`src/rtl/jk_pkg.sv`:
```
// Shared types for the JK bank arbiter: command encoding, FSM states, and the
// per-cell next-state rule.
package jk_pkg;

  typedef enum logic [1:0] {
    JK_HOLD = 2'b00,
    JK_RST  = 2'b01,
    JK_SET  = 2'b10,
    JK_TGL  = 2'b11
  } jk_op_e;

  typedef enum logic [1:0] {
    ST_IDLE  = 2'b00,
    ST_APPLY = 2'b01,
    ST_DONE  = 2'b10
  } jk_state_e;

  // Command latched on accept; the target index lives beside it since its
  // width depends on the bank size.
  typedef struct packed {
    logic   id;
    jk_op_e op;
  } jk_cmd_t;

  function automatic logic jk_next(input logic cur, input logic j, input logic k);
    logic nxt;
    nxt = cur;
    unique case ({j, k})
      2'b00:   nxt = cur;
      2'b01:   nxt = 1'b0;
      2'b10:   nxt = 1'b1;
      default: nxt = ~cur;
    endcase
    return nxt;
  endfunction

endpackage

```
`src/rtl/jk_cell.sv`:
```
// One clocked JK storage cell; holds its value unless enabled.
module jk_cell
  import jk_pkg::*;
(
  input  logic clk,
  input  logic rst_n,
  input  logic en,
  input  logic j,
  input  logic k,
  output logic q
);

  always_ff @(posedge clk) begin
    if (!rst_n) begin
      q <= 1'b0;
    end else if (en) begin
      q <= jk_next(q, j, k);
    end
  end

endmodule

```
`src/rtl/jk_bank_arbiter.sv`:
```
// Round-robin front end for a bank of JK cells: accepts one command from two
// requesters, applies it to the addressed cell, then reports completion.
module jk_bank_arbiter
  import jk_pkg::*;
#(
  parameter  int unsigned N  = 8,
  localparam int unsigned IW = $clog2(N)
) (
  input  logic          clk,
  input  logic          rst_n,
  input  logic          req0_valid,
  output logic          req0_ready,
  input  logic [IW-1:0] req0_idx,
  input  logic [1:0]    req0_op,
  input  logic          req1_valid,
  output logic          req1_ready,
  input  logic [IW-1:0] req1_idx,
  input  logic [1:0]    req1_op,
  output logic [N-1:0]  q,
  output logic          done,
  output logic          done_id,
  output logic          err,
  output logic          busy
);

  jk_state_e     state;
  jk_state_e     state_nx;
  logic          prio;
  jk_cmd_t       cmd_r;
  logic [IW-1:0] idx_r;
  logic          grant_vld;
  logic          grant_id;
  logic          idx_err;
  logic [N-1:0]  en;

  // State register.
  always_ff @(posedge clk) begin
    if (!rst_n) begin
      state <= ST_IDLE;
    end else begin
      state <= state_nx;
    end
  end

  // Next state and grant decision; only IDLE can grant.
  always_comb begin
    state_nx  = state;
    grant_vld = 1'b0;
    grant_id  = prio;
    unique case (state)
      ST_IDLE: begin
        if (req0_valid || req1_valid) begin
          grant_vld = 1'b1;
          grant_id  = (req0_valid && req1_valid) ? prio : req1_valid;
          state_nx  = ST_APPLY;
        end
      end
      ST_APPLY: state_nx = ST_DONE;
      ST_DONE:  state_nx = ST_IDLE;
      default:  state_nx = ST_IDLE;
    endcase
  end

  // Ready is held low during reset even though the state may already be IDLE.
  assign req0_ready = rst_n && grant_vld && !grant_id;
  assign req1_ready = rst_n && grant_vld &&  grant_id;

  // Compare one bit wider so that N == 2**IW is representable.
  assign idx_err = ({1'b0, idx_r} >= (IW + 1)'(N));

  // Command latch, priority pointer and registered status outputs.
  always_ff @(posedge clk) begin
    if (!rst_n) begin
      prio    <= 1'b0;
      cmd_r   <= '{id: 1'b0, op: JK_HOLD};
      idx_r   <= '0;
      done    <= 1'b0;
      done_id <= 1'b0;
      err     <= 1'b0;
      busy    <= 1'b0;
    end else begin
      if (grant_vld) begin
        prio     <= ~grant_id;
        cmd_r.id <= grant_id;
        cmd_r.op <= jk_op_e'(grant_id ? req1_op : req0_op);
        idx_r    <= grant_id ? req1_idx : req0_idx;
      end
      done <= (state == ST_APPLY);
      err  <= (state == ST_APPLY) && idx_err;
      if (state == ST_APPLY) begin
        done_id <= cmd_r.id;
      end
      busy <= (state_nx != ST_IDLE);
    end
  end

  // One-hot enable into the bank; an out-of-range index touches nothing.
  for (genvar gi = 0; gi < N; gi++) begin : g_cell
    assign en[gi] = (state == ST_APPLY) && !idx_err && (idx_r == IW'(gi));

    jk_cell u_cell (
      .clk   (clk),
      .rst_n (rst_n),
      .en    (en[gi]),
      .j     (cmd_r.op[1]),
      .k     (cmd_r.op[0]),
      .q     (q[gi])
    );
  end

endmodule

```
`config.mk`:
```
export PLATFORM = ihp-sg13g2
export DESIGN_NAME = jk_bank_arbiter
export DESIGN_NICKNAME = d
export VERILOG_FILES = /design/src/rtl/jk_pkg.sv /design/src/rtl/jk_cell.sv /design/src/rtl/jk_bank_arbiter.sv
export SDC_FILE = /design/constraint.sdc
export NUM_CORES = 1
export LEC_CHECK = 0
export BUFFER_PORTS_ARGS = -buffer_cell sg13g2_buf_2
export CAP_MARGIN = 40
export CORE_MARGIN = 22
export CORE_UTILIZATION = 45
export CTS_CLUSTER_DIAMETER = 150
export DETAILED_ROUTE_END_ITERATION = 16
export PLACE_DENSITY = 0.72
export SLEW_MARGIN = 25
export SYNTH_ARGS = -nofsm -noshare
export SYNTH_HDL_FRONTEND = slang
export SYNTH_SLANG_ARGS = --single-unit
export TNS_END_PERCENT = 30
```
`constraint.sdc`:
```
create_clock -name clk -period 0.8 [get_ports clk]
set_input_delay 0.08 -clock clk [delete_from_list [all_inputs] [get_ports clk]]
set_output_delay 0.08 -clock clk [all_outputs]
set_load 0.03 [all_outputs]
```
`ihp-sg13g2_excerpts/config.mk`:
```
# Excerpt of ihp-sg13g2/config.mk
# The design's config.mk overrides what is set with ?=.
export DONT_USE_CELLS += \
sg13g2_lgcp_1 \
sg13g2_sighold \
sg13g2_slgcp_1 \
sg13g2_dfrbp_2
export CORE_MARGIN ?= 17.5
export PLACE_DENSITY ?= 0.65
export MIN_ROUTING_LAYER    ?= Metal2
export MAX_ROUTING_LAYER    ?= Metal5
```
`ihp-sg13g2_excerpts/tech.lef`:
```
# Excerpt of ihp-sg13g2/lef/sg13g2_tech.lef
LAYER Metal2
  TYPE ROUTING ;
  DIRECTION VERTICAL ;
  PITCH 0.48 ;
  WIDTH 0.20 ;
END Metal2
LAYER Metal3
  TYPE ROUTING ;
  DIRECTION HORIZONTAL ;
  PITCH 0.42 ;
  WIDTH 0.20 ;
END Metal3
LAYER Metal4
  TYPE ROUTING ;
  DIRECTION VERTICAL ;
  PITCH 0.48 ;
  WIDTH 0.20 ;
END Metal4
LAYER Metal5
  TYPE ROUTING ;
  DIRECTION HORIZONTAL ;
  PITCH 0.42 ;
  WIDTH 0.20 ;
END Metal5
# Excerpt of ihp-sg13g2/lef/sg13g2_stdcell.lef
SITE CoreSite
  CLASS CORE ;
  SIZE 0.48 BY 3.78 ;
END CoreSite
```
`ihp-sg13g2_excerpts/setRC.tcl`:
```
# Excerpt of ihp-sg13g2/setRC.tcl
# kohm/um and pF/um, for estimates until the routed wires are extracted.
set_layer_rc -layer Metal2 -resistance 2.53519E-03 -capacitance 1.69121E-04
set_layer_rc -layer Metal3 -resistance 1.54329E-03 -capacitance 1.82832E-04
set_layer_rc -layer Metal4 -resistance 6.31424E-04 -capacitance 1.66454E-04
set_layer_rc -layer Metal5 -resistance 6.84051E-04 -capacitance 8.57431E-05
set_wire_rc -signal -resistance 2.07259E-03 -capacitance 1.73072E-04
set_wire_rc -clock -resistance 2.48603E-03 -capacitance 1.44812E-04
```
`ihp-sg13g2_excerpts/cells.lib`:
```
/* An excerpt, not the whole library; the values are those that the flow read. It holds, for a
   selection of cell families, the type with the most total area after synthesis of the first run.
   Some cells of the worst setup path after synthesis of the first run are included. Delay tables
   are given for some arcs of that path, cut to the rows and columns near its slews and loads. Where
   several tables fit an arc's edges, the slowest sets its delay; tables that set no delay on this
   path are left out. Further tables are examples, with their first few index points only.
   Everything else is left out. */
/* ihp-sg13g2/lib/sg13g2_stdcell_typ_1p20V_25C.lib */
library (sg13g2_stdcell_typ_1p20V_25C) {
  delay_model : table_lookup;
  capacitive_load_unit (1,pf);
  leakage_power_unit : "1pW";
  time_unit : "1ns";
  voltage_unit : "1V";
  input_threshold_pct_fall : 50;
  input_threshold_pct_rise : 50;
  nom_temperature : 25;
  nom_voltage : 1.2;
  output_threshold_pct_fall : 50;
  output_threshold_pct_rise : 50;
  slew_lower_threshold_pct_fall : 20;
  slew_lower_threshold_pct_rise : 20;
  slew_upper_threshold_pct_fall : 80;
  slew_upper_threshold_pct_rise : 80;
  operating_conditions (sg13g2_stdcell_typ_1p20V_25C) {
    process : 1;
    temperature : 25;
    voltage : 1.2;
  }
  lu_table_template (TIMING_DELAY_7x7ds1) {
    variable_1 : input_net_transition;
    variable_2 : total_output_net_capacitance;
  }
  power_lut_template (passive_POWER_7x1ds1) {
    variable_1 : input_transition_time;
  }
  cell (sg13g2_a21oi_1) {
    area : 9.072;
    cell_leakage_power : 114.477;
    pin (Y) {
      direction : "output";
      function : "!((A1*A2)+B1)";
      max_capacitance : 0.3;
    }
    pin (A1) {
      direction : "input";
      capacitance : 0.00301392;
    }
    pin (A2) {
      direction : "input";
      capacitance : 0.00304949;
    }
    pin (B1) {
      direction : "input";
      capacitance : 0.00287829;
    }
  }
  cell (sg13g2_a221oi_1) {
    area : 14.5152;
    pin (Y) {
      direction : "output";
      function : "!((A1*A2)+(B1*B2)+C1)";
      max_capacitance : 0.3;
      timing () {
        related_pin : "A2";
        timing_sense : negative_unate;
        timing_type : combinational;
        when : "(A1 * B1 * !B2 * !C1)";
        cell_rise (TIMING_DELAY_7x7ds1) {
          index_1 ("0.0186, 0.0966");
          index_2 ("0.001, 0.0234");
          values ( \
            "0.118621, 0.318279", \
            "0.148888, 0.349803" \
          );
        }
      }
    }
    pin (A1) {
      direction : "input";
      capacitance : 0.00296655;
    }
    pin (A2) {
      direction : "input";
      capacitance : 0.00300247;
    }
    pin (B1) {
      direction : "input";
      capacitance : 0.00292453;
    }
    pin (B2) {
      direction : "input";
      capacitance : 0.00302059;
    }
    pin (C1) {
      direction : "input";
      capacitance : 0.0028559;
    }
  }
  cell (sg13g2_and3_1) {
    area : 12.7008;
    pin (X) {
      direction : "output";
      function : "(A*B*C)";
      max_capacitance : 0.3;
      timing () {
        related_pin : "C";
        timing_sense : positive_unate;
        timing_type : combinational;
        cell_fall (TIMING_DELAY_7x7ds1) {
          index_1 ("0.0186, 0.0966");
          index_2 ("0.001, 0.0234, 0.039");
          values ( \
            "0.0691248, 0.127808, 0.163167", \
            "0.107598, 0.167, 0.202496" \
          );
        }
      }
    }
    pin (A) {
      direction : "input";
      capacitance : 0.00253572;
    }
    pin (B) {
      direction : "input";
      capacitance : 0.00251441;
    }
    pin (C) {
      direction : "input";
      capacitance : 0.00252248;
    }
  }
  cell (sg13g2_buf_8) {
    area : 23.5872;
    pin (X) {
      direction : "output";
      function : "A";
      max_capacitance : 2.4;
      timing () {
        related_pin : "A";
        timing_sense : positive_unate;
        timing_type : combinational;
        cell_fall (TIMING_DELAY_7x7ds1) {
          index_1 ("0.0186, 0.0966");
          index_2 ("0.001, 0.1872");
          values ( \
            "0.0630408, 0.128584", \
            "0.100198, 0.166951" \
          );
        }
      }
    }
    pin (A) {
      direction : "input";
      capacitance : 0.00856578;
    }
  }
  cell (sg13g2_dfrbpq_1) {
    area : 48.9888;
    cell_leakage_power : 510.516;
    pin (Q) {
      direction : "output";
      function : "IQ";
      max_capacitance : 0.3;
      timing () {
        related_pin : "CLK";
        timing_sense : non_unate;
        timing_type : rising_edge;
        cell_rise (TIMING_DELAY_7x7ds1) {
          index_1 ("0.0186, 0.0966, 0.174");
          index_2 ("0.039, 0.0648");
          values ( \
            "0.264872, 0.336742", \
            "0.303134, 0.374646", \
            "0.328671, 0.400172" \
          );
        }
      }
    }
    pin (CLK) {
      direction : "input";
      capacitance : 0.00276968;
      internal_power () {
        rise_power (passive_POWER_7x1ds1) {
          index_1 ("0.0186, 0.0966");
          values ( \
            "0.0110468, 0.0106605" \
          );
        }
      }
    }
    pin (D) {
      direction : "input";
      capacitance : 0.00141962;
    }
    pin (RESET_B) {
      direction : "input";
      capacitance : 0.00508666;
    }
    ff (IQ,IQN) {
      clear : "RESET_B'";
      clocked_on : "CLK";
      next_state : "D";
    }
  }
  cell (sg13g2_mux2_1) {
    area : 18.144;
    cell_leakage_power : 246.339;
    pin (X) {
      direction : "output";
      function : "(!S*A0)+(S*A1)";
      max_capacitance : 0.3;
    }
    pin (A0) {
      direction : "input";
      capacitance : 0.00278055;
    }
    pin (A1) {
      direction : "input";
      capacitance : 0.00288461;
    }
    pin (S) {
      direction : "input";
      capacitance : 0.00505031;
    }
  }
  cell (sg13g2_nand3_1) {
    area : 9.072;
    cell_leakage_power : 87.1848;
    pin (Y) {
      direction : "output";
      function : "!(A*B*C)";
      max_capacitance : 0.3;
    }
    pin (A) {
      direction : "input";
      capacitance : 0.00287977;
    }
    pin (B) {
      direction : "input";
      capacitance : 0.00300949;
    }
    pin (C) {
      direction : "input";
      capacitance : 0.00297917;
    }
  }
  cell (sg13g2_nor2_1) {
    area : 7.2576;
    cell_leakage_power : 82.9235;
    pin (Y) {
      direction : "output";
      function : "!(A+B)";
      max_capacitance : 0.3;
      timing () {
        related_pin : "B";
        timing_sense : negative_unate;
        timing_type : combinational;
        cell_fall (TIMING_DELAY_7x7ds1) {
          index_1 ("0.0966, 0.174");
          index_2 ("0.001, 0.0234, 0.039");
          values ( \
            "0.0431965, 0.119781, 0.157191", \
            "0.0545436, 0.154157, 0.198188" \
          );
        }
      }
    }
    pin (A) {
      direction : "input";
      capacitance : 0.00304068;
    }
    pin (B) {
      direction : "input";
      capacitance : 0.00291906;
    }
  }
  cell (sg13g2_nor2_2) {
    area : 10.8864;
    pin (Y) {
      direction : "output";
      function : "!(A+B)";
      max_capacitance : 0.3;
      timing () {
        related_pin : "B";
        timing_sense : negative_unate;
        timing_type : combinational;
        cell_fall (TIMING_DELAY_7x7ds1) {
          index_1 ("0.0966, 0.174, 0.3294");
          index_2 ("0.001, 0.0234, 0.039");
          values ( \
            "0.0386333, 0.0870498, 0.10944", \
            "0.0485818, 0.112864, 0.141504", \
            "0.060578, 0.150354, 0.188545" \
          );
        }
      }
    }
    pin (A) {
      direction : "input";
      capacitance : 0.00580332;
    }
    pin (B) {
      direction : "input";
      capacitance : 0.00560432;
    }
  }
}
```
; The excerpt's cells in the synthesized netlist of the first run
[synth_cell_usage]
columns = cell, count, total_area_um2
row1 = dfrbpq_1, 19, 930.8
row2 = mux2_1, 8, 145.2
row3 = a21oi_1, 12, 108.9
row4 = nor2_1, 13, 94.3
row5 = nand3_1, 10, 90.7
row6 = and3_1, 2, 25.4
row7 = buf_8, 1, 23.6
row8 = a221oi_1, 1, 14.5
row9 = nor2_2, 1, 10.9
row10 = types not in the excerpt (16), 53, 468.0
row11 = all cells, 120, 1912.3

; Cell delays on the worst setup path before layout of the first run
; OpenSTA, ideal clock, no wires.
[synth_path_start]
kind = reg2reg
launch_clock_arrival_ns = 0.0000
[synth_path_arcs]
columns = cell, arc, edges, in_slew_ns, fanout, load_cap_pF, cell_delay_ns
row1 = dfrbpq_1, CLK -> Q, rise -> rise, 0.0000, 5, 0.0469, 0.2777
row2 = nor2_2, B -> Y, rise -> fall, 0.1971, 6, 0.0158, 0.0952
row3 = and3_1, C -> X, fall -> fall, 0.0663, 1, 0.0084, 0.1123
row4 = buf_8, A -> X, fall -> fall, 0.0389, 7, 0.0199, 0.0794
row5 = a221oi_1, A2 -> Y, fall -> rise, 0.0238, 1, 0.0030, 0.1384
row6 = nor2_1, B -> Y, rise -> fall, 0.1097, 1, 0.0014, 0.0467
[synth_path_end]
arrival_time_ns = 0.7496
t_required_ns = 0.6770
path_slack_ns = -0.0726

==> results of run 1 <==
-- registers in the layout (all words and copies together), names as in the netlist --
signal / cells
cmd_r: 3
done_id: 1
g_cell.u_cell.q: 8
state: 2
idx_r: 3
busy: 1
prio: 1
-- stage by stage --
step                      hold WS (ns)  setup slack (ns)  power, uW  cells
after floorplan                  0.186          -0.00564       1570    138
after global placement           0.251          -0.00962       1650    167
after detailed placement         0.256           -0.0310       1660    167
after CTS                       0.0486            -0.131       2050    183
after global routing            0.0463            -0.199       2140    184
final                           0.0510            -0.130       2060    184
-- per-layer routing --
layer	routed length (um)	vias up
Metal5	0	-
Metal4	52	0
Metal3	1600	18
Metal2	2260	418
Metal1	-	527
-- kinds of logic after synthesis --
logic type / count (synthesis)
AND/OR/NAND/NOR: 53
AO/OA/AOI/OAI: 24
flip-flops: 19
buffers and inverters: 14
multiplexers: 8
other: 2
-- critical path: cells and delay by family, from the launching register on --
kind                   cells  cell delay [ns]
buffers and inverters      1             0.09
flip-flops                 1             0.21
AND/OR/NAND/NOR            3             0.36
-- repair_timing --
| action | CTS | global route |
|---|---|---|
| cloned | 0 | 0 |
| setup buffers | 8 | 1 |
| resized for setup | 9 | 9 |
| pin swaps | 12 | 10 |
| endpoints found under the setup margin | 16 | 17 |
| hold endpoints to repair | 0 | 0 |
-- worst max path at each step --
stage             start    endpoint  slack, ns  depth (start not counted)
3_3_place_gp   state[0]  req0_ready      -0.01                          4
6_report           prio  req1_ready      -0.13                          4
2_1_floorplan  state[1]    idx_r[1]     -0.006                          5
4_1_cts        state[0]  req1_ready      -0.13                          4
5_1_grt        state[0]  req1_ready      -0.20                          4
3_5_place_dp   state[1]  req0_ready      -0.03                          4
-- power groups by stage --
stage          Combinational [uW]  Clock [uW]  Sequential, uW
2_1_floorplan                 175           0            1390
3_3_place_gp                  260           0            1390
3_5_place_dp                  266           0            1390
4_1_cts                       300         380            1370
5_1_grt                       349         416            1370
6_report                      320         372            1370
-- cells in the final DEF (no fill, tap or decap) --
master,Yosys,layout
nor3_1,4,4
or2_1,1,1
a22oi_1,2,2
nor2_1,13,11
and2_1,3,3
o21ai_1,9,9
buf_8,1,2
nor2b_1,4,4
inv_1,2,3
buf_2,1,33
dfrbpq_2,0,3
nor2_2,1,3
a21oi_2,0,2
a221oi_1,1,1
tiehi,1,19
nand2b_2,0,2
mux2_1,8,8
nand2_1,6,6
and4_1,1,1
and3_2,0,2
buf_1,10,18
dfrbpq_1,19,16
nor3_2,2,2
nand2b_1,5,3
tielo,1,1
nand3_1,10,10
nor2b_2,1,1
buf_4,0,4
a21oi_1,12,10
-- layout make-up --
class                      instances  share of cell area [%]
clock buffer                       7                    2.38
clock inverter                     1                   0.217
inverter                           2                   0.433
multi-input combinational         85                    35.0
sequential                        19                    37.3
tie                               20                    5.78
timing repair buffer              50                    18.9
==> flow_summary_export.csv, run 1 <==
group,metric,value,unit
sta,tightest_slew,0.176,ns
power_and_ir_drop,pwr-share-seq,66.5,%
sta,rsz0062_at_grt,"true",
die,fp.dieH,109,um
drt,routed_via_density,5.23,
drt,drt_iter0_drc,74,
synth,ys_ff_latch,19,
drt,wl,3920,um
worst_setup_path,cp_max_fo,3,
drt,firstDrtPassIters,4,
sta,skew,0.0115,ns
die,core-area,0.00416,mm2
clock_tree,clock_latency,0.20,ns
synth,synthSimpleGateAreaFrac,25.0,%
clock_tree,h-tree-depth,2,
cells_and_area,drive_above_1_share,29.3,%
die,initial_utilization,45.9,%
cells_and_area,nets,197,
sta,fin_tns_setup,-1.29,ns
place,placed_area,0.00231,mm2
hold_path,holdPathStages,3,
hold_path,hold_path_end,"idx_r[2]",
global_route,antenna_found_initial,0,
synth,ys_warn_count,1,
place,hpwlAfterDp,2880,um
synth,synthFlopType,"dfrbpq_1",
synth,synthTopCellsByCount,"19 x dfrbpq_1, 13 x nor2_1, 12 x a21oi_1",
die,taps,0,
clock_tree,cts_buffers,5,
clock_tree,clock-sinks,19,
drt,wire_per_inst,21.3,um
die,die_width,109,um
power_and_ir_drop,clkPwrFrac,18.0,%
synth,yosysTopAreaCellShare,48.7,%
worst_setup_path,r2r-end,"g_cell[1].u_cell.q",
drt,postRouteAntennaNets,0,
clock_tree,cts_buffer_depth,2,
run,cap_violations,0,
global_route,grt_first_pass_wirelength,6260,um
sta,timing.final.crit_share,116,%
sta,fin_crit,0.930,ns
global_route,grt-busiest-layer,"Metal2",
global_route,grt_pass1_vias,1048,
synth,synthMuxAreaShare,7.59,%
worst_setup_path,timing.critical_path.required,0.72,ns
sta,drv_fanout,0,
synth,yosys.area.top_type,"dfrbpq_1",
die,fp-row-count,17,
clock_tree,cts_tree,"built",
worst_setup_path,r2r_setup_slack,-0.10,ns
power_and_ir_drop,swShare,19.9,%
cells_and_area,multi_input_area,880,um2
run_status,failed_checks,"negative setup slack",
power_and_ir_drop,p_sw,411,uW
cells_and_area,design_area,0.00251,mm2
global_route,grtUsageTotal,4.76,%
worst_setup_path,worstSetupPathType,"flip-flop to output port",
die,die-area,0.0119,mm2
drt,via_count,963,
synth,yosysMostFrequentCell,"dfrbpq_1",
clock_tree,root_buffer,"buf_2",
cells_and_area,n_antenna_cell,0,
synth,syn_area_per_cell,15.9,um2
hold_path,min_path_type,"input pin to flip-flop",
sta,setup_violations,17,
synth,seq_area_frac_synth,48.7,%
clock_tree,cts_hold_buf,0,
worst_setup_path,critical_path.max_stage_delay,0.21,ns
global_route,gr-total-overflow,0,
synth,synthCells,120,
power_and_ir_drop,vdd_drop_max,4.73,mV
sta,max-slew-margin-rel,93.0,%
worst_setup_path,reg2reg_from,"state[1]",
run_status,status,"complete, but fails checks",
cells_and_area,num-fill-cells,238,
power_and_ir_drop,p_int,1650,uW
synth,synthXorXnorAreaFrac,0,%
sta,worst_slack,-0.130,ns
cells_and_area,seq_area,936,um2
sta,final-hold-violation-count,0,
place,io_buffers,26,
power_and_ir_drop,p_leak,0.115,uW
synth,synth_compound_gate_area_share,11.9,%
hold_path,min-delay-start,"req0_idx[2]",
power_and_ir_drop,power.share.combinational,15.5,%
synth,synth_comb_area_leader,"simple AND/OR/NAND/NOR gates",
place,place.gp.congestion,0.542,
sta,timing.fmax,1.08,GHz
global_route,grt_max_degree,9,
sta,slew_viol_final,0,
power_and_ir_drop,p_per_area,821,mW/mm2
worst_setup_path,reg2regPathDepth,5,
die,io_pins,28,
synth,synthTopCellsByArea,"dfrbpq_1 49%, mux2_1 7.6%, a21oi_1 5.7%",
global_route,use_metal4,0,%
global_route,grt_use_metal3,7.05,%
worst_setup_path,slowest_stage,"dfrbpq_2",
synth,syn_area,0.00191,mm2
drt,drcViolationCount,0,
worst_setup_path,end_kind,"output port",
cells_and_area,syn2layout_area_growth,31.4,%
global_route,use_metal2,12.8,%
worst_setup_path,cp.arrival,0.85,ns
clock_tree,clk_pin_slew,0.06,ns
worst_setup_path,crit_path_start_kind,"flip-flop",
worst_setup_path,worstPathCellList,"nand2b_2 > and3_2 > and2_1 > buf_8",
cells_and_area,final_core_util,60.3,%
synth,yosys.cell_types.count,25,
Note: power is estimated with default switching activity, not from simulation.
==> run 2, diff against run 1 <==
- CAP_MARGIN: 40 -> 20
- PLACE_DENSITY: 0.72 -> 0.73
- SYNTH_HIERARCHICAL: not set -> 1
==> run 2 against run 1 <==
The flow still finishes with violations (negative setup slack). Register-to-register slack improved by 0.03 ns. Via count fell by 12%. Final cell count fell by 8.7%. Critical path type is now flip-flop to flip-flop. Clock-buffer cell count did not move. Setup slack improved by 0.058 ns. Clock power fell by 1%. Clock skew fell by 0.0022 ns. Largest power group unchanged. Combinational power fell by 31%. Maximum frequency rose by 6.7%.
==> flow_summary_export.csv, run 2 <==
group,metric,value,unit
run_status,status,"complete, but fails checks",
run_status,failed_checks,"negative setup slack",
drt,via_count,847,
cells_and_area,drive_above_1_share,35.7,%
worst_setup_path,cp_max_fo,4,
power_and_ir_drop,vdd_drop_max,4.31,mV
worst_setup_path,r2r_setup_slack,-0.07,ns
synth,yosysTopAreaCellShare,52.0,%
synth,synth_comb_area_leader,"simple AND/OR/NAND/NOR gates",
synth,syn_area_per_cell,15.3,um2
worst_setup_path,reg2regPathDepth,7,
synth,synth_compound_gate_area_share,5.77,%
cells_and_area,final_core_util,61.2,%
die,die_width,107,um
synth,yosys.area.top_type,"dfrbpq_1",
sta,final-hold-violation-count,0,
die,initial_utilization,47.0,%
clock_tree,h-tree-depth,2,
die,fp.dieH,107,um
synth,synthSimpleGateAreaFrac,32.1,%
sta,timing.final.crit_share,109,%
drt,wl,3350,um
place,hpwlAfterDp,2650,um
cells_and_area,final_common_cell,"buf_2",
global_route,grt_first_pass_wirelength,5260,um
place,dp_cells,156,
clock_tree,clock-sinks,19,
worst_setup_path,end_kind,"flip-flop",
drt,firstDrtPassIters,4,
worst_setup_path,path_depth,7,
run,cap_violations,0,
clock_tree,cts_buffers,5,
worst_setup_path,critical_path.max_stage_delay,0.20,ns
drt,wire_per_inst,19.9,um
drt,drcViolationCount,0,
sta,timing.fmax,1.15,GHz
cells_and_area,largest_reg_flops,8,
synth,ys_warn_count,11,
sta,fin_crit,0.872,ns
sta,worst_slack,-0.0719,ns
cells_and_area,reg.largest.list,"g_cell.u_cell/q x8, cmd_r x3, idx_r x3",
synth,ys_ff_latch,19,
worst_setup_path,timing.critical_path.required,0.88,ns
drt,routed_via_density,5.04,
synth,synthXorXnorAreaFrac,0,%
clock_tree,cts_buffer_depth,2,
sta,max-slew-margin-rel,93.9,%
synth,synthFlopType,"dfrbpq_1",
place,placed_area,0.00214,mm2
synth,synthMuxAreaShare,0,%
hold_path,min_path_type,"input pin to flip-flop",
place,io_buffers,26,
worst_setup_path,path_buf_inv,1,
cells_and_area,fin_cells,168,
sta,skew,0.00928,ns
synth,synthCells,117,
die,taps,0,
clock_tree,cts_hold_buf,0,
cells_and_area,n_antenna_cell,0,
global_route,gr-total-overflow,0,
drt,postRouteAntennaNets,0,
cells_and_area,syn2layout_area_growth,30.0,%
synth,synthTopCellsByArea,"dfrbpq_1 52%, nand2_1 12%, nand4_1 4.9%",
clock_tree,clock_latency,0.20,ns
die,fp-row-count,16,
die,die-area,0.0115,mm2
cells_and_area,layout_common_cells,"31 x buf_2, 29 x nand2_1, 19 x tiehi, 17 x dfrbpq_1",
worst_setup_path,cpLargestDelayFamily,"simple AND/OR/NAND/NOR gates",
global_route,grtUsageTotal,4.52,%
worst_setup_path,cp.arrival,0.95,ns
synth,syn_area,0.00179,mm2
cells_and_area,multi_input_area,720,um2
synth,yosys.cell_types.count,24,
cells_and_area,nets,181,
die,io_pins,28,
worst_setup_path,cpMostUsedCell,"nand2_1",
sta,slew_viol_final,0,
power_and_ir_drop,p_per_area,840,mW/mm2
die,core-area,0.00380,mm2
clock_tree,cts_tree,"built",
worst_setup_path,worstPathCellList,"nor2b_2 > nand2b_1 > buf_4 > nor3_2 > nand2_1 > nand3_1 > nand2_1",
drt,drt_iter0_drc,50,
place,place.gp.congestion,0.558,
power_and_ir_drop,p_total,1950,uW
clock_tree,root_buffer,"buf_2",
global_route,antenna_found_initial,0,
global_route,grt_pass1_vias,869,
drt,wl_metal2,1870,um
sta,rsz0062_at_grt,"true",
drt,wl_metal4,11,um
worst_setup_path,worstSetupPathType,"flip-flop to flip-flop",
cells_and_area,num-fill-cells,221,
global_route,grt_max_degree,9,
cells_and_area,design_area,0.00233,mm2
power_and_ir_drop,p_leak,0.102,uW
cells_and_area,seq_area,934,um2
cells_and_area,regMostFlops,"g_cell.u_cell/q",
sta,tightest_slew,0.152,ns
sta,setup_violations,7,
synth,seq_area_frac_synth,52.0,%
synth,yosysMostFrequentCell,"nand2_1",
hold_path,holdPathStages,3,
clock_tree,clk_pin_slew,0.06,ns
worst_setup_path,slowest_stage,"dfrbpq_2",
sta,fin_tns_setup,-0.324,ns
synth,synthTopCellsByCount,"30 x nand2_1, 19 x dfrbpq_1, 9 x tiehi",
drt,routed-wl-metal3,1470,um
worst_setup_path,crit_path_start_kind,"flip-flop",
sta,drv_fanout,0,
-- run 2: cell count changes after synthesis, moves of 7 or more --
cell	previous run	this run
mux2_1	8	0
tiehi	1	9
inv_2	0	8
nor2_1	13	6
buf_1	10	1
o21ai_1	9	0
nand2_1	6	30
nand4_1	0	8
a21oi_1	12	1
-- run 2: cell type report --
cell class | count | area share (%)
flip-flops and latches | 19 | 40.2
multi-input cells | 76 | 31.0
repair buffers | 36 | 17.1
tie cells | 20 | 6.24
inverters | 9 | 2.73
clock buffers | 7 | 2.57
clock inverters | 1 | 0.234
-- run 2: final timing paths --
path                        endpoint        from
hold / removal              cmd_r[1]  req1_op[1]
hold reg to reg             cmd_r[0]    cmd_r[0]
setup reg to reg  g_cell[0].u_cell/q    state[0]
setup / recovery  g_cell[0].u_cell/q    state[0]
-- run 2: per-stage QoR --
step / hold slack (ns) / worst slack (ns)
after global placement: 0.265 / -0.0410
after global routing: 0.0459 / -0.140
after CTS: 0.0580 / -0.0774
after floorplan: 0.174 / -0.00531
after detailed placement: 0.269 / -0.0805
final: 0.0721 / -0.0719
-- run 2: what timing repair did --
item / 4_1_cts / 5_1_grt
cloned: 0 / 0
endpoints found under the setup margin: 15 / 17
pin swaps: 6 / 11
gates resized for setup: 11 / 8
setup buffers: 4 / 0
-- run 2: logic make-up (layout without fill, tap and decap cells) --
kind of cell,Yosys count,after routing
AO/OA/AOI/OAI,9,9
buffers and inverters,12,53
flip-flops,19,19
other,10,20
AND/OR/NAND/NOR,67,67
-- run 2: per-layer routing --
layer | vias to the layer above | global-route usage (%) | part of all wire, %
Metal5 | - | 0 | 0
Metal4 | 0 | 0 | 0.33
Metal3 | 6 | 6.79 | 44
Metal2 | 365 | 12.0 | 56
Metal1 | 476 | - | -
-- run 2: where the power goes --
part	internal, uW	total [uW]	switching (uW)
registers	1340	1370	24.1
logic	102	221	119
clock network	156	368	212
total	1600	1950	355
-- run 2: worst min-delay path: cells and delay by family --
family          cells  cell delay, ns
compound gates      1            0.05
buf+inv             1            0.05
simple gates        1            0.03
